This design was run with a modified .lib file in place of the original IHP SG13G2 PDK's. Gate delays, capacitances and power were changed (see the excerpt below), so these are not the results of the original IHP SG13G2. The PDK's .lef, .gds and wire RC files are unchanged.

`config.mk`:
```
export PLATFORM = ihp-sg13g2
export DESIGN_NAME = seq_branch_cmp
export DESIGN_NICKNAME = d
export VERILOG_FILES = /design/src/rtl/seq_branch_cmp_pkg.sv /design/src/rtl/seq_branch_cmp_chunk_cmp.sv /design/src/rtl/seq_branch_cmp.sv
export SDC_FILE = /design/constraint.sdc
export NUM_CORES = 1
export LEC_CHECK = 0
export BUFFER_PORTS_ARGS = -buffer_cell sg13g2_buf_2
export CELL_PAD_IN_SITES_DETAIL_PLACEMENT = 1
export CELL_PAD_IN_SITES_GLOBAL_PLACEMENT = 1
export CORE_MARGIN = 20
export CORE_UTILIZATION = 50
export CTS_BUF_LIST = sg13g2_buf_4 sg13g2_buf_8 sg13g2_buf_16
export CTS_CLUSTER_DIAMETER = 40
export DETAILED_ROUTE_END_ITERATION = 7
export LIB_FILES = /design/modified/sg13g2_stdcell_typ_1p20V_25C.lib
export PLACE_DENSITY = 0.86
export SLEW_MARGIN = 10
export SYNTH_ARGS = -nofsm -noshare
export SYNTH_HDL_FRONTEND = slang
export SYNTH_SLANG_ARGS = --single-unit
```
`constraint.sdc`:
```
create_clock -name clk -period 3.1 [get_ports clk]
set_input_delay 0.31 -clock clk [delete_from_list [all_inputs] [get_ports clk]]
set_output_delay 0.31 -clock clk [all_outputs]
set_load 0.02 [all_outputs]
```
`src/rtl/seq_branch_cmp_pkg.sv`:
```
// Shared encodings for the multi-cycle branch comparator: compare modes and FSM states.
package seq_branch_cmp_pkg;

    // Compare mode encoding (3'b110 / 3'b111 are reserved and always resolve to 0).
    localparam logic [2:0] CMP_EQ  = 3'b000;
    localparam logic [2:0] CMP_NE  = 3'b001;
    localparam logic [2:0] CMP_LT  = 3'b010;
    localparam logic [2:0] CMP_GE  = 3'b011;
    localparam logic [2:0] CMP_LTU = 3'b100;
    localparam logic [2:0] CMP_GEU = 3'b101;

    // Controller states.
    typedef enum logic [1:0] {
        ST_IDLE = 2'd0,
        ST_RUN  = 2'd1,
        ST_DONE = 2'd2
    } cmpState;

endpackage

```
`src/rtl/seq_branch_cmp_chunk_cmp.sv`:
```
// Combinational compare of one operand chunk. When signed_top is set the chunk
// holds the operand sign bit, so that bit is inverted to turn a two's-complement
// ordering into an unsigned one.
module chunk_cmp #(
    parameter int CHUNK = 8
) (
    input  logic [CHUNK-1:0] chunk_a,
    input  logic [CHUNK-1:0] chunk_b,
    input  logic             signed_top,
    output logic             chunk_eq,
    output logic             chunk_lt
);

    logic [CHUNK-1:0] topMask;
    logic [CHUNK-1:0] biasedA;
    logic [CHUNK-1:0] biasedB;

    // Bias the sign bit when required, then compare as unsigned.
    always_comb begin
        // NOTE: every always_comb output gets a default first so no path leaves it unassigned (no latch).
        topMask            = '0;
        topMask[CHUNK-1]   = signed_top;
        biasedA            = chunk_a ^ topMask;
        biasedB            = chunk_b ^ topMask;
        chunk_eq           = (chunk_a == chunk_b);
        chunk_lt           = (biasedA < biasedB);
    end

endmodule

```
`src/rtl/seq_branch_cmp.sv`:
```
// Multi-cycle branch comparator. Operands are captured on start and compared one
// chunk per cycle from the most significant chunk down, stopping at the first
// chunk that differs. Results are only updated when a compare completes, so a
// flush or an ignored start never disturbs the last published result.
module seq_branch_cmp
    import seq_branch_cmp_pkg::*;
#(
    parameter int WIDTH = 32,
    parameter int CHUNK = 8,
    parameter int CW    = $clog2(WIDTH / CHUNK) + 1
) (
    input  logic             clk,
    input  logic             rst_n,
    input  logic             start,
    input  logic             flush,
    input  logic [2:0]       mode,
    input  logic [WIDTH-1:0] a,
    input  logic [WIDTH-1:0] b,
    output logic             busy,
    output logic             done,
    output logic             result,
    output logic             eq,
    output logic             lt,
    output logic [CW-1:0]    ncmp
);

    localparam int N  = WIDTH / CHUNK;
    localparam int IW = (N > 1) ? $clog2(N) : 1;

    cmpState          state;
    cmpState          stateNext;

    logic [WIDTH-1:0] aReg;
    logic [WIDTH-1:0] bReg;
    logic [2:0]       modeReg;
    logic [IW-1:0]    idx;
    logic [CW-1:0]    cnt;

    logic [CHUNK-1:0] chunkA;
    logic [CHUNK-1:0] chunkB;
    logic             signedTop;
    logic             chunkEq;
    logic             chunkLt;
    logic             lastChunk;
    logic             finish;
    logic             modeResult;
    logic             accept;

    assign chunkA    = aReg[idx*CHUNK +: CHUNK];
    assign chunkB    = bReg[idx*CHUNK +: CHUNK];
    assign signedTop = ((modeReg == CMP_LT) || (modeReg == CMP_GE)) && (idx == IW'(N - 1));
    assign lastChunk = (idx == '0);
    assign finish    = !chunkEq || lastChunk;
    assign accept    = (state != ST_RUN) && start && !flush;

    assign busy = (state == ST_RUN);
    assign done = (state == ST_DONE);

    chunk_cmp #(
        .CHUNK(CHUNK)
    ) u_chunk_cmp (
        .chunk_a    (chunkA),
        .chunk_b    (chunkB),
        .signed_top (signedTop),
        .chunk_eq   (chunkEq),
        .chunk_lt   (chunkLt)
    );

    // Branch condition for the captured mode, given the current chunk outcome.
    always_comb begin
        modeResult = 1'b0;
        case (modeReg)
            CMP_EQ:          modeResult = chunkEq;
            CMP_NE:          modeResult = !chunkEq;
            CMP_LT, CMP_LTU: modeResult = chunkLt;
            CMP_GE, CMP_GEU: modeResult = !chunkLt;
            default:         modeResult = 1'b0;
        endcase
    end

    // State register.
    always_ff @(posedge clk or negedge rst_n) begin
        // NOTE: sequential state uses non-blocking assignment so every register samples pre-edge values.
        if (!rst_n) begin
            state <= ST_IDLE;
        end else begin
            state <= stateNext;
        end
    end

    // Next-state logic; flush overrides everything, including a simultaneous start.
    always_comb begin
        stateNext = state;
        if (flush) begin
            stateNext = ST_IDLE;
        end else begin
            case (state)
                ST_IDLE: if (start) stateNext = ST_RUN;
                ST_RUN:  if (finish) stateNext = ST_DONE;
                ST_DONE: stateNext = start ? ST_RUN : ST_IDLE;
                default: stateNext = ST_IDLE;
            endcase
        end
    end

    // Operand capture, chunk walk and result registers.
    always_ff @(posedge clk or negedge rst_n) begin
        if (!rst_n) begin
            aReg    <= '0;
            bReg    <= '0;
            modeReg <= CMP_EQ;
            idx     <= '0;
            cnt     <= '0;
            result  <= 1'b0;
            eq      <= 1'b0;
            lt      <= 1'b0;
            ncmp    <= '0;
        end else if (accept) begin
            aReg    <= a;
            bReg    <= b;
            modeReg <= mode;
            idx     <= IW'(N - 1);
            cnt     <= '0;
        end else if (state == ST_RUN && !flush) begin
            cnt <= cnt + CW'(1);
            if (finish) begin
                eq     <= chunkEq;
                lt     <= chunkLt;
                result <= modeResult;
                ncmp   <= cnt + CW'(1);
            end else begin
                idx <= idx - IW'(1);
            end
        end
    end

endmodule

```
`ihp-sg13g2_excerpts/config.mk`:
```
# Some lines of ihp-sg13g2/config.mk
# A value set with ?= is a default, which the design's own settings replace.
export DONT_USE_CELLS += \
sg13g2_lgcp_1 \
sg13g2_sighold \
sg13g2_slgcp_1 \
sg13g2_dfrbp_2
export CORE_MARGIN ?= 17.5
export PLACE_DENSITY ?= 0.65
export MIN_ROUTING_LAYER    ?= Metal2
export MAX_ROUTING_LAYER    ?= Metal5
```
`ihp-sg13g2_excerpts/tech.lef`:
```
# Some lines of ihp-sg13g2/lef/sg13g2_tech.lef
LAYER Metal2
  TYPE ROUTING ;
  DIRECTION VERTICAL ;
  PITCH 0.48 ;
  WIDTH 0.20 ;
END Metal2
LAYER Metal3
  TYPE ROUTING ;
  DIRECTION HORIZONTAL ;
  PITCH 0.42 ;
  WIDTH 0.20 ;
END Metal3
LAYER Metal4
  TYPE ROUTING ;
  DIRECTION VERTICAL ;
  PITCH 0.48 ;
  WIDTH 0.20 ;
END Metal4
LAYER Metal5
  TYPE ROUTING ;
  DIRECTION HORIZONTAL ;
  PITCH 0.42 ;
  WIDTH 0.20 ;
END Metal5
# Some lines of ihp-sg13g2/lef/sg13g2_stdcell.lef
SITE CoreSite
  CLASS CORE ;
  SIZE 0.48 BY 3.78 ;
END CoreSite
```
`ihp-sg13g2_excerpts/setRC.tcl`:
```
# Some lines of ihp-sg13g2/setRC.tcl
# kohm/um and pF/um, for estimates until the routed wires are extracted.
set_layer_rc -layer Metal2 -resistance 2.53519E-03 -capacitance 1.69121E-04
set_layer_rc -layer Metal3 -resistance 1.54329E-03 -capacitance 1.82832E-04
set_layer_rc -layer Metal4 -resistance 6.31424E-04 -capacitance 1.66454E-04
set_layer_rc -layer Metal5 -resistance 6.84051E-04 -capacitance 8.57431E-05
set_wire_rc -signal -resistance 2.07259E-03 -capacitance 1.73072E-04
set_wire_rc -clock -resistance 2.48603E-03 -capacitance 1.44812E-04
```
`ihp-sg13g2_excerpts/modified/cells.lib`:
```
/* Modified .lib (not the original IHP SG13G2 values) */
/* An excerpt, not the whole library; the values are the modified ones that the flow read. It holds,
   for a selection of cell families, the type with the most total area after synthesis (run 1). Some
   cells of the worst setup path after synthesis (run 1) are included. Delay tables are given for
   some arcs of that path, cut to the rows and columns near its slews and loads. Where several
   tables fit an arc's edges, the slowest sets its delay; tables that set no delay on this path are
   left out. Further tables are examples, with their first few index points only. Other cells,
   attributes and tables are omitted. */
/* /design/modified/sg13g2_stdcell_typ_1p20V_25C.lib (modified) */
library (sg13g2_stdcell_typ_1p20V_25C) {
  delay_model : table_lookup;
  capacitive_load_unit (1,pf);
  leakage_power_unit : "1pW";
  time_unit : "1ns";
  voltage_unit : "1V";
  nom_voltage : 1.2;
  power_lut_template (POWER_7x7ds1) {
    variable_1 : input_transition_time;
    variable_2 : total_output_net_capacitance;
  }
  lu_table_template (TIMING_DELAY_7x7ds1) {
    variable_1 : input_net_transition;
    variable_2 : total_output_net_capacitance;
  }
  power_lut_template (passive_POWER_7x1ds1) {
    variable_1 : input_transition_time;
  }
  cell (sg13g2_a21oi_1) {
    area : 9.072;
    cell_leakage_power : 106.464;
    pin (Y) {
      direction : "output";
      function : "!((A1*A2)+B1)";
      timing () {
        related_pin : "A1";
        timing_sense : negative_unate;
        timing_type : combinational;
        cell_rise (TIMING_DELAY_7x7ds1) {
          index_1 ("0.0186, 0.0966");
          index_2 ("0.001, 0.0234, 0.039");
          values ( \
            "0.0361209, 0.137601, 0.206927", \
            "0.0559388, 0.162595, 0.232247" \
          );
        }
      }
    }
    pin (A1) {
      direction : "input";
      capacitance : 0.00310434;
    }
    pin (A2) {
      direction : "input";
      capacitance : 0.00314097;
    }
    pin (B1) {
      direction : "input";
      capacitance : 0.00296464;
    }
  }
  cell (sg13g2_and3_1) {
    area : 12.7008;
    cell_leakage_power : 155.462;
    pin (X) {
      direction : "output";
      function : "(A*B*C)";
      timing () {
        related_pin : "A";
        timing_sense : positive_unate;
        timing_type : combinational;
        cell_rise (TIMING_DELAY_7x7ds1) {
          index_1 ("0.0186, 0.0966, 0.174");
          index_2 ("0.001, 0.0234");
          values ( \
            "0.0584353, 0.10758", \
            "0.079105, 0.128582", \
            "0.0941519, 0.144626" \
          );
        }
      }
    }
    pin (A) {
      direction : "input";
      capacitance : 0.00223143;
    }
    pin (B) {
      direction : "input";
      capacitance : 0.00221268;
    }
    pin (C) {
      direction : "input";
      capacitance : 0.00221978;
    }
  }
  cell (sg13g2_buf_1) {
    area : 7.2576;
    cell_leakage_power : 120.246;
    pin (X) {
      direction : "output";
      function : "A";
    }
    pin (A) {
      direction : "input";
      capacitance : 0.00217285;
    }
  }
  cell (sg13g2_buf_16) {
    area : 45.36;
    pin (X) {
      direction : "output";
      function : "A";
      timing () {
        related_pin : "A";
        timing_sense : positive_unate;
        timing_type : combinational;
        cell_rise (TIMING_DELAY_7x7ds1) {
          index_1 ("0.0966, 0.174");
          index_2 ("0.001, 0.3744");
          values ( \
            "0.0889295, 0.160337", \
            "0.112125, 0.185448" \
          );
        }
      }
    }
    pin (A) {
      direction : "input";
      capacitance : 0.0163679;
    }
  }
  cell (sg13g2_dfrbpq_1) {
    area : 48.9888;
    cell_leakage_power : 755.564;
    pin (Q) {
      direction : "output";
      function : "IQ";
      timing () {
        related_pin : "CLK";
        timing_sense : non_unate;
        timing_type : rising_edge;
        cell_rise (TIMING_DELAY_7x7ds1) {
          index_1 ("0.0186, 0.0966");
          index_2 ("0.0234, 0.039");
          values ( \
            "0.228203, 0.272818", \
            "0.267493, 0.312228" \
          );
        }
      }
    }
    pin (CLK) {
      direction : "input";
      capacitance : 0.00252041;
      internal_power () {
        rise_power (passive_POWER_7x1ds1) {
          index_1 ("0.0186, 0.0966, 0.174");
          values ( \
            "0.0174539, 0.0168436, 0.0168853" \
          );
        }
      }
    }
    pin (D) {
      direction : "input";
      capacitance : 0.00129185;
    }
    pin (RESET_B) {
      direction : "input";
      capacitance : 0.00462886;
    }
    ff (IQ,IQN) {
      clear : "RESET_B'";
      clocked_on : "CLK";
      next_state : "D";
    }
  }
  cell (sg13g2_inv_1) {
    area : 5.4432;
    cell_leakage_power : 50.4026;
    pin (Y) {
      direction : "output";
      function : "!(A)";
      timing () {
        related_pin : "A";
        timing_sense : negative_unate;
        timing_type : combinational;
        cell_rise (TIMING_DELAY_7x7ds1) {
          index_1 ("0.0186, 0.0966, 0.174");
          index_2 ("0.001, 0.0234, 0.039");
          values ( \
            "0.0205647, 0.0848969, 0.128137", \
            "0.0398334, 0.127379, 0.172342", \
            "0.0494593, 0.16103, 0.211237" \
          );
        }
      }
    }
    pin (A) {
      direction : "input";
      capacitance : 0.00252336;
    }
  }
  cell (sg13g2_mux2_1) {
    area : 18.144;
    cell_leakage_power : 174.901;
    pin (X) {
      direction : "output";
      function : "(!S*A0)+(S*A1)";
      internal_power () {
        related_pin : "S";
        rise_power (POWER_7x7ds1) {
          index_1 ("0.0186, 0.0966");
          index_2 ("0.001, 0.0234");
          values ( \
            "0.00953061, 0.00993024", \
            "0.0094347, 0.00981407" \
          );
        }
      }
    }
    pin (A0) {
      direction : "input";
      capacitance : 0.00208541;
    }
    pin (A1) {
      direction : "input";
      capacitance : 0.00216346;
    }
    pin (S) {
      direction : "input";
      capacitance : 0.00378773;
    }
  }
  cell (sg13g2_mux4_1) {
    area : 38.1024;
    pin (X) {
      direction : "output";
      function : "(A0*(!S0*!S1))+(A1*(S0*!S1))+(A2*(!S0*S1))+(A3*(S0*S1))";
      timing () {
        related_pin : "S0";
        timing_sense : negative_unate;
        timing_type : combinational;
        when : "(A2 * !A3 * S1)";
        cell_fall (TIMING_DELAY_7x7ds1) {
          index_1 ("0.0186, 0.0966");
          index_2 ("0.001, 0.0234");
          values ( \
            "0.16561, 0.234412", \
            "0.199264, 0.267946" \
          );
        }
      }
    }
    pin (A0) {
      direction : "input";
      capacitance : 0.0020868;
    }
    pin (A1) {
      direction : "input";
      capacitance : 0.00206981;
    }
    pin (A2) {
      direction : "input";
      capacitance : 0.00208579;
    }
    pin (A3) {
      direction : "input";
      capacitance : 0.00213211;
    }
    pin (S0) {
      direction : "input";
      capacitance : 0.00618659;
    }
    pin (S1) {
      direction : "input";
      capacitance : 0.00376354;
    }
  }
  cell (sg13g2_nand2b_1) {
    area : 9.072;
    cell_leakage_power : 109.325;
    pin (Y) {
      direction : "output";
      function : "!(!A_N*B)";
      internal_power () {
        related_pin : "B";
        rise_power (POWER_7x7ds1) {
          index_1 ("0.0186, 0.0966");
          index_2 ("0.001, 0.0234");
          values ( \
            "0.00185374, 0.00199267", \
            "0.00172248, 0.00187299" \
          );
        }
      }
    }
    pin (A_N) {
      direction : "input";
      capacitance : 0.00183859;
    }
    pin (B) {
      direction : "input";
      capacitance : 0.0024808;
    }
  }
  cell (sg13g2_nand2b_2) {
    area : 14.5152;
    pin (Y) {
      direction : "output";
      function : "!(!A_N*B)";
      timing () {
        related_pin : "B";
        timing_sense : negative_unate;
        timing_type : combinational;
        cell_rise (TIMING_DELAY_7x7ds1) {
          index_1 ("0.0186, 0.0966, 0.174");
          index_2 ("0.001, 0.0468");
          values ( \
            "0.017207, 0.0735332", \
            "0.0328664, 0.109847", \
            "0.0404833, 0.138383" \
          );
        }
      }
    }
    pin (A_N) {
      direction : "input";
      capacitance : 0.00180374;
    }
    pin (B) {
      direction : "input";
      capacitance : 0.00460484;
    }
  }
  cell (sg13g2_nor2b_1) {
    area : 9.072;
    cell_leakage_power : 173.243;
    pin (Y) {
      direction : "output";
      function : "!(A+!B_N)";
      timing () {
        related_pin : "A";
        timing_sense : negative_unate;
        timing_type : combinational;
        cell_rise (TIMING_DELAY_7x7ds1) {
          index_1 ("0.0186, 0.0966");
          index_2 ("0.001, 0.0234");
          values ( \
            "0.0268447, 0.127747", \
            "0.0442731, 0.154554" \
          );
        }
      }
    }
    pin (A) {
      direction : "input";
      capacitance : 0.00245572;
    }
    pin (B_N) {
      direction : "input";
      capacitance : 0.00190338;
    }
  }
  cell (sg13g2_o21ai_1) {
    area : 9.072;
    cell_leakage_power : 163.366;
    pin (Y) {
      direction : "output";
      function : "!((A1+A2)*B1)";
      timing () {
        related_pin : "A1";
        timing_sense : negative_unate;
        timing_type : combinational;
        cell_rise (TIMING_DELAY_7x7ds1) {
          index_1 ("0.0186, 0.0966, 0.174");
          index_2 ("0.001, 0.0234, 0.039");
          values ( \
            "0.0454522, 0.152066, 0.225069", \
            "0.0648368, 0.174102, 0.247297", \
            "0.0774411, 0.19296, 0.266423" \
          );
        }
      }
    }
    pin (A1) {
      direction : "input";
      capacitance : 0.00289953;
    }
    pin (A2) {
      direction : "input";
      capacitance : 0.00287292;
    }
    pin (B1) {
      direction : "input";
      capacitance : 0.00276028;
    }
  }
  cell (sg13g2_or4_1) {
    area : 14.5152;
    cell_leakage_power : 153.895;
    pin (X) {
      direction : "output";
      function : "(A+B+C+D)";
      timing () {
        related_pin : "D";
        timing_sense : positive_unate;
        timing_type : combinational;
        cell_fall (TIMING_DELAY_7x7ds1) {
          index_1 ("0.0186, 0.0966, 0.174");
          index_2 ("0.001, 0.0234, 0.039");
          values ( \
            "0.126645, 0.204695, 0.242401", \
            "0.149918, 0.228287, 0.265651", \
            "0.171493, 0.250221, 0.28786" \
          );
        }
      }
    }
    pin (A) {
      direction : "input";
      capacitance : 0.00194089;
    }
    pin (B) {
      direction : "input";
      capacitance : 0.00187286;
    }
    pin (C) {
      direction : "input";
      capacitance : 0.00184829;
    }
    pin (D) {
      direction : "input";
      capacitance : 0.00178672;
    }
  }
  cell (sg13g2_xnor2_1) {
    area : 14.5152;
    cell_leakage_power : 276.569;
    pin (Y) {
      direction : "output";
      function : "!(A^B)";
    }
    pin (A) {
      direction : "input";
      capacitance : 0.00511583;
    }
    pin (B) {
      direction : "input";
      capacitance : 0.00463036;
    }
  }
  cell (sg13g2_xor2_1) {
    area : 14.5152;
    pin (X) {
      direction : "output";
      function : "(A^B)";
      timing () {
        related_pin : "B";
        timing_sense : positive_unate;
        timing_type : combinational;
        when : "!A";
        cell_fall (TIMING_DELAY_7x7ds1) {
          index_1 ("0.0186, 0.0966");
          index_2 ("0.001, 0.0234");
          values ( \
            "0.0817741, 0.143295", \
            "0.1133, 0.176279" \
          );
        }
      }
    }
    pin (A) {
      direction : "input";
      capacitance : 0.0052282;
    }
    pin (B) {
      direction : "input";
      capacitance : 0.00467341;
    }
  }
}
```
# results with the modified .lib
---- Cells and area after synthesis (run 1), for the excerpt's cell types ----
cells by type
  cell type         count  area (um^2)
  dfrbpq_1          80     3,919.1
  mux2_1            71     1,288.2
  mux4_1            16     609.6
  nand2b_1          13     117.9
  o21ai_1           11     99.8
  buf_1             9      65.3
  xnor2_1           4      58.1
  nor2b_1           6      54.4
  a21oi_1           5      45.4
  buf_16            1      45.4
  or4_1             3      43.5
  xor2_1            3      43.5
  inv_1             5      27.2
  and3_1            2      25.4
  nand2b_2          1      14.5
  other types (15)  34     317.5
  total             264    6,774.9

---- Worst setup path after synthesis (run 1), arc by arc ----
OpenSTA, ideal clock, no wires.
start of the path
  kind .................................... reg2reg
  launch clock arrival .................... 0.0000 ns
arc by arc
  cell type  pins    edge in and out  input transition (ns)  fanout  load capacitance (pF)  cell delay (ns)  output arrival (ns)
  dfrbpq_1   CLK->Q  rise->rise       0.0000                 3       0.0277                 0.2312           0.2312
  buf_16     A->X    rise->rise       0.1240                 10      0.0737                 0.1112           0.3424
  mux4_1     S0->X   rise->fall       0.0348                 3       0.0121                 0.2067           0.5491
  xnor2_1    B->Y    fall->rise       0.0564                 1       0.0024                 0.0700           0.6191
  nand4_1    A->Y    rise->fall       0.0575                 3       0.0074                 0.1036           0.7227
  or4_1      C->X    fall->fall       0.1030                 4       0.0121                 0.2133           0.9360
  or4_1      D->X    fall->fall       0.0641                 3       0.0100                 0.1716           1.1077
  xor2_1     B->X    fall->fall       0.0580                 1       0.0045                 0.1075           1.2152
  nand2b_2   B->Y    fall->rise       0.0543                 1       0.0013                 0.0248           1.2400
at the end point
  data arrival time ....................... 1.2400 ns
  required time ........................... 2.9802 ns
  slack ................................... 1.7402 ns

# results with the modified .lib
==> results.toml, run 1 <==
[worst_hold_path]
hp-class = "input port to register"
min_from = "a[17]"

[pwr]
p_switching_uw = 531
clkPwrFrac_pct = 31.1
comb_power_share_pct = 8.9
p_sw_share_pct = 12.1
power.total_mw = 4.38
p_leak_nw = 367
p_per_area_nw_per_um2 = 526
seq_power_share_pct = 60.0
p_int_mw = 3.85
worst_ir_drop_vdd_mv = 4.19

[clock_tree]
cts_root_buf = "buf_4"
post_cts_resized = 0
h-tree-depth = 4
clk_path_buf_depth = 2
cts_setup_buffers = 0
tritoncts = "done"
cts-buffers-inserted = 17
cts_sinks = 80
clkLatencyLatePin_ns = 0.43
clk_pin_slew_worst_paths_ns = 0.03

[yosys]
yosysWarningCount = 1
synth_seq_cells = 80
ys_seq_area_share_pct = 57.8
synth_cell_types = 30
syn-cell-area_um2 = 6770
synth.avg_cell_area_um2 = 25.7
syn_inst = 264
syn_nets = 335

[sta]
finalCritPeriodShare_pct = 64.9
drv_fanout = 1
tightest_slew_ns = 0.306
rsz0062_at_grt = "no"
hold_slack_ns = 0.0528
fin_setup_tns_ns = 0
drv_slew = 0
period_minus_slack_ns = 2.01
finalClockSkew_ns = 0.0128
slew_headroom_pct = 87.8
fmax_mhz = 497
setup_violations = 0
hold_viol = 0

[outcome]
status = "finished, violations left"
violations = "max-fanout violations"

[routing]
dr_total_vias = 2463
detail_route.wl_per_cell_um = 36.4
drc_errors = 0
drt_iter0_drc = 125
wl_mm = 13.7
first_pass_iters = 4
drtAntennaViolNets = 0
vias_per_cell = 6.53

[setup_path]
start_kind = "register"
path_max_fanout = 7
crit_chain = "buf_1 > buf_1 > mux4_1 > xnor2_1 > nand4_1 > or4_1 > o21ai_1 > buf_1 > nand2_1 > o21ai_1"
cp_data_required_time_ns = 3.39
crit_path_start = "idx[0]"
cpPeakStageDelay_ns = 0.29
r2r_slack_ns = 1.09
cpMostUsedCell = "buf_1"
critPathKind = "register to register"
r2r_start = "idx[0]"
worst_setup_path_end_kind = "register"
cpMaxStageDelayCell = "mux4_1"
crit_arrival_ns = 2.30

[global_route]
grt_pass1_wl_mm = 20.7
grt_antenna_before_repair = 0
grt_max_degree = 17
grt_pass1_vias = 2800
grt-ovfl-total = 0
grtUsageTotal_pct = 7.86

[floorplanning]
die_x_um = 156
num_rows = 30
start_util_pct = 51.4
tap_cells = 0
dieArea_um2 = 24500
core_area_um2 = 13200
chipHeight_um = 156
ioPinCount = 79

[cells_and_area]
diodes = 0
area_delta_synth_final_pct = 23.0
fin_util_pct = 63.3
finalNetCount = 450
layout-drive-gt1-share_pct = 25.7
finalNonFillerCells = 377

[placed_design]
hpwl_mm = 10.4
io_buffers = 78
numPlacedInstances = 357
place.gp.congestion = 0.545

[flow_run]
cap_violations = 0
==> power by group through the flow <==
stage	clock (mW)	combinational, mW	sequential [mW]
after floorplan	0	0.253	2.62
after global placement	0	0.368	2.64
after detailed placement	0	0.382	2.65
after CTS	1.38	0.390	2.63
after global routing	1.42	0.420	2.64
final	1.36	0.391	2.63
==> synth_stat cells, drive strengths merged <==
master,count,share of area (%)
dfrbpq,80,58
mux2,71,19
mux4,16,9.0
nand2b,14,2.0
buf,13,2.1
o21ai,11,1.5
nand2,10,1.1
inv,6,0.51
nor2,6,0.64
nor2b,6,0.80
a21oi,5,0.67
xnor2,4,0.86
a221oi,3,0.64
or4,3,0.64
xor2,3,0.64
and2,2,0.27
and3,2,0.37
nand4,2,0.32
a21o,1,0.19
a22oi,1,0.16
nand3,1,0.13
nand3b,1,0.19
nor3,1,0.13
nor4,1,0.16
or3,1,0.19
==> flip-flops by register name (all words and copies together) (netlist names) <==
register and count:
modeReg 3, lt 1, aReg 32, idx 2
ncmp 3, result 1, cnt 3, eq 1
bReg 32, state 2
==> cell usage in the layout (no fill, tap or decap), types with 2 or more instances in the layout <==
cell	instances
a21oi_1	5
xnor2_1	4
buf_1	28
o21ai_1	11
mux2_1	71
nand2b_1	13
mux4_1	16
nor2_1	6
or4_1	3
a221oi_1	3
buf_16	16
nand4_1	2
dfrbpq_1	80
nor2b_1	6
xor2_1	3
inv_1	5
and3_1	2
dlygate4sd3_1	3
nand2_1	10
and2_1	2
buf_2	78
==> routing by layer <==
metal	wire, um	vias to the layer above	global-route usage (%)	part of all wire (%)
Metal2	7830	1162	20.8	57
Metal4	328	0	0.399	2.4
Metal1	-	1267	-	-
Metal5	0	-	0	0
Metal3	5570	34	11.5	41
==> path summary, 6_finish.rpt <==
path / to / cells after the start
min reg2reg: ncmp[1] / 2
max: ncmp[0] / 10
min in group asynchronous: bReg[10] / 1
max reg2reg: ncmp[0] / 10
max in group asynchronous: aReg[19] / 5
min: aReg[17] / 2
==> worst max-delay path, delay by kind of cell, from the launching register on <==
kind            cells  cell delay [ns]
mux                 1             0.29
compound gates      2             0.17
buf+inv             3             0.64
flops               1             0.23
xor+xnor            1             0.10
simple gates        3             0.47
==> through the flow <==
step	cell area (um2)	worst slack [ns]
after CTS	8280	1.08
after global routing	8330	0.954
final	8330	1.09
after detailed placement	7540	1.09
after global placement	7540	1.23
after floorplan	6770	1.74
==> cells by family after synthesis <==
| group | count (synthesis) | synth area share, % |
|---|---|---|
| compound gates | 21 | 3.13 |
| xor+xnor | 7 | 1.50 |
| buf+inv | 19 | 2.62 |
| flops | 80 | 57.8 |
| mux | 87 | 28.0 |
| simple gates | 50 | 6.88 |
==> layout make-up <==
cell class,instances,area (um2)
Clock buffer,17,740
Multi-Input combinational cell,165,2680
Timing Repair Buffer,109,960
Fill cell,707,4840
Inverter,6,34.5
Sequential cell,80,3920
==> what timing repair did <==
item / 4_1_cts / 5_1_grt
hold buffers: 0 / 3
endpoints found under the hold margin: 0 / 3
endpoints found under the setup margin: 0 / 0
Power figures use the tool's default switching activity.
==> run 2, diff against run 1 <==
--- a/config.mk
+++ b/config.mk
@@ -5,16 +5,17 @@
 export SDC_FILE = /design/constraint.sdc
 export NUM_CORES = 1
 export LEC_CHECK = 0
+export ABC_AREA = 1
 export BUFFER_PORTS_ARGS = -buffer_cell sg13g2_buf_2
 export CELL_PAD_IN_SITES_DETAIL_PLACEMENT = 1
 export CELL_PAD_IN_SITES_GLOBAL_PLACEMENT = 1
 export CORE_MARGIN = 20
-export CORE_UTILIZATION = 50
+export CORE_UTILIZATION = 41
 export CTS_BUF_LIST = sg13g2_buf_4 sg13g2_buf_8 sg13g2_buf_16
 export CTS_CLUSTER_DIAMETER = 40
 export DETAILED_ROUTE_END_ITERATION = 7
 export LIB_FILES = /design/modified/sg13g2_stdcell_typ_1p20V_25C.lib
-export PLACE_DENSITY = 0.86
+export PLACE_DENSITY = 0.77
 export SLEW_MARGIN = 10
 export SYNTH_ARGS = -nofsm -noshare
 export SYNTH_HDL_FRONTEND = slang
==> constraint.sdc (replaced) <==
create_clock -name clk -period 1.75 [get_ports clk]
set_input_delay 0.175 -clock clk [delete_from_list [all_inputs] [get_ports clk]]
set_output_delay 0.175 -clock clk [all_outputs]
set_load 0.02 [all_outputs]
# results with the modified .lib
==> results.toml, run 2 <==
[global_route]
grt-ovfl-total = 0
grt_pass1_vias = 3781
grtUsageTotal_pct = 7.49
grt_max_degree = 17
grt_antenna_before_repair = 0
grt_pass1_wl_mm = 25.9

[sta]
fmax_mhz = 650
rsz0062_at_grt = "no"
drv_fanout = 1
tightest_slew_ns = 0.298
slew_headroom_pct = 88.1
setup_violations = 0
drv_slew = 0
fin_setup_tns_ns = 0
hold_slack_ns = 0.253
finalClockSkew_ns = 0.00487
hold_viol = 0
period_minus_slack_ns = 1.54
finalCritPeriodShare_pct = 87.9

[clock_tree]
h-tree-depth = 4
clk_path_buf_depth = 2
cts-buffers-inserted = 17
cts_sinks = 80
clk_pin_slew_worst_paths_ns = 0.03
cts_setup_buffers = 0
cts_root_buf = "buf_4"
clkLatencyLatePin_ns = 0.42
tritoncts = "done"

[setup_path]
r2r_start = "idx[1]"
cp_data_required_time_ns = 2.04
crit_path_start = "idx[1]"
path_max_fanout = 8
cpPeakStageDelay_ns = 0.26
crit_arrival_ns = 1.83
r2r_slack_ns = 0.21
worst_setup_path_end_kind = "register"
cpMaxStageDelayCell = "dfrbpq_1"
start_kind = "register"
timing.rr.end = "ncmp[2]"
cp_top_family = "buffers and inverters"
cp.depth = 16
cpMostUsedCell = "nor2_2"
critPathKind = "register to register"
r2r_cells = 16
cp.buffers_inverters = 4
crit_chain = "buf_1 > buf_1 > a21oi_1 > o21ai_1 > nand2_2 > nor2_1 > nor2_2 > and2_1 > nand2_2 > nor2_2 > inv_2 > nor2_2 > nor2_2 > buf_1 > nand2_2 > o21ai_1"

[routing]
wl_metal3_mm = 6.72
detail_route.wl_per_cell_um = 26.9
first_pass_iters = 4
vias_per_cell = 5.54
drc_errors = 0
dr_wl_metal4_um = 203
dr_total_vias = 3424
wl_metal2_mm = 9.72
wl_mm = 16.6
drtAntennaViolNets = 0
drt_iter0_drc = 131

[pwr]
p_switching_mw = 1.00
clkPwrFrac_pct = 30.7
p_sw_share_pct = 12.7
comb_power_share_pct = 10.5
worst_ir_drop_vdd_mv = 21.7
p_leak_nw = 544
p_int_mw = 6.86
p_per_area_nw_per_um2 = 776
seq_power_share_pct = 58.8

[placed_design]
hpwl_mm = 11.8
place.gp.congestion = 0.520
dpl_cell_area_um2 = 8220
io_buffers = 78

[yosys]
synth_seq_cells = 80
synth.avg_cell_area_um2 = 17.7
ys_seq_area_share_pct = 52.1
synth_cell_types = 28
synth_ff_type = "dfrbpq_1"
syn_inst = 426
post-synth-top-count-cell = "nand2_1"
synth_area_leader_cell = "dfrbpq_1"
synthTopCellsByCount = "nand2_1, dfrbpq_1, mux2_1, nor2_1, o21ai_1"
syn_nets = 497
yosysWarningCount = 1
syn-cell-area_um2 = 7520
synth_top_area_share_pct = 52.1
synthTopCellsByArea = "dfrbpq_1, mux2_1, nand2_1"

[worst_hold_path]
hp-class = "input port to register"
min_from = "a[16]"
hold_end = "aReg[16]"
hold_depth = 4

[cells_and_area]
finalNetCount = 691
final_common_cell = "nand2_1"
fin_util_pct = 56.7
final_area_um2 = 10100
layout-drive-gt1-share_pct = 20.4
area_delta_synth_final_pct = 34.5
final_cell_mix = "nand2_1, dfrbpq_1, buf_2"
diodes = 0
top_regs = "aReg: 32 flops, bReg: 32 flops"

[floorplanning]
start_util_pct = 42.2
core_area_um2 = 17800
tap_cells = 0
chipHeight_um = 175
ioPinCount = 79
num_rows = 35
die_x_um = 175
dieArea_um2 = 30800

[outcome]
violations = "max-fanout violations"
status = "finished, violations left"

[flow_run]
cap_violations = 0
-- run 2: changes by cell type after synthesis, sizes merged, moves of 4 or more --
cell | before | now
nand2 | 10 | 94
nor2 | 6 | 53
inv | 6 | 32
a21oi | 5 | 27
o21ai | 11 | 31
mux4 | 16 | 0
mux2 | 71 | 56
nand2b | 14 | 1
buf | 13 | 22
nor3 | 1 | 7
and2 | 2 | 6
-- run 2: kinds of logic after synthesis --
group	synth area share (%)
xor gates and xnor gates	0.579
DFF	52.1
AOI/OAI and AO/OA	7.43
buffers and inverters	7.74
and+or+nand+nor	18.6
muxes	13.5
-- run 2: area by class of cell --
class	instances	area, um2
flip-flops and latches	80	3920
multi-input cells	292	3020
clock buffers	17	740
inverters	32	194
repair buffers	197	2250
fillers	1136	7720
-- run 2: worst max-delay path by stage --
stage	slack, ns	to
global route	0.05	ncmp[2]
floorplan	0.62	ncmp[0]
finish	0.21	ncmp[2]
global placement	0.31	eq
detailed placement	0.23	eq
CTS	0.20	ncmp[2]
-- run 2: what timing repair did --
item / in CTS / in global routing
hold buffers: 71 / 0
gates resized for setup: 0 / 0
hold endpoints to repair: 71 / 0
-- run 2: power groups by stage --
stage | Sequential, mW | Clock, mW | Combinational, mW
2_1_floorplan | 4.63 | 0 | 0.441
3_3_place_gp | 4.65 | 0 | 0.668
3_5_place_dp | 4.66 | 0 | 0.694
4_1_cts | 4.62 | 2.44 | 0.826
5_1_grt | 4.65 | 2.51 | 0.903
6_report | 4.62 | 2.41 | 0.827
-- run 2: worst min-delay path, delay by kind of cell --
| kind | cells | cell delay, ns |
|---|---|---|
| buffers and inverters | 2 | 0.41 |
| AND/OR/NAND/NOR | 1 | 0.03 |
| AO/OA/AOI/OAI | 1 | 0.02 |
-- run 2: routing by layer --
metal | GRT usage (%) | up-vias | share of wire, %
Metal1 | - | 1838 | -
Metal2 | 20.5 | 1553 | 58
Metal3 | 10.6 | 33 | 40
Metal5 | 0 | - | 0
Metal4 | 0.162 | 0 | 1.2
-- run 2: stage by stage --
step / setup WS, ns / power [mW] / instances
floorplan: 0.616 / 5.07 / 426
global placement: 0.311 / 5.32 / 530
detailed placement: 0.226 / 5.35 / 530
CTS: 0.205 / 7.89 / 618
global route: 0.0524 / 8.06 / 618
finish: 0.212 / 7.86 / 618
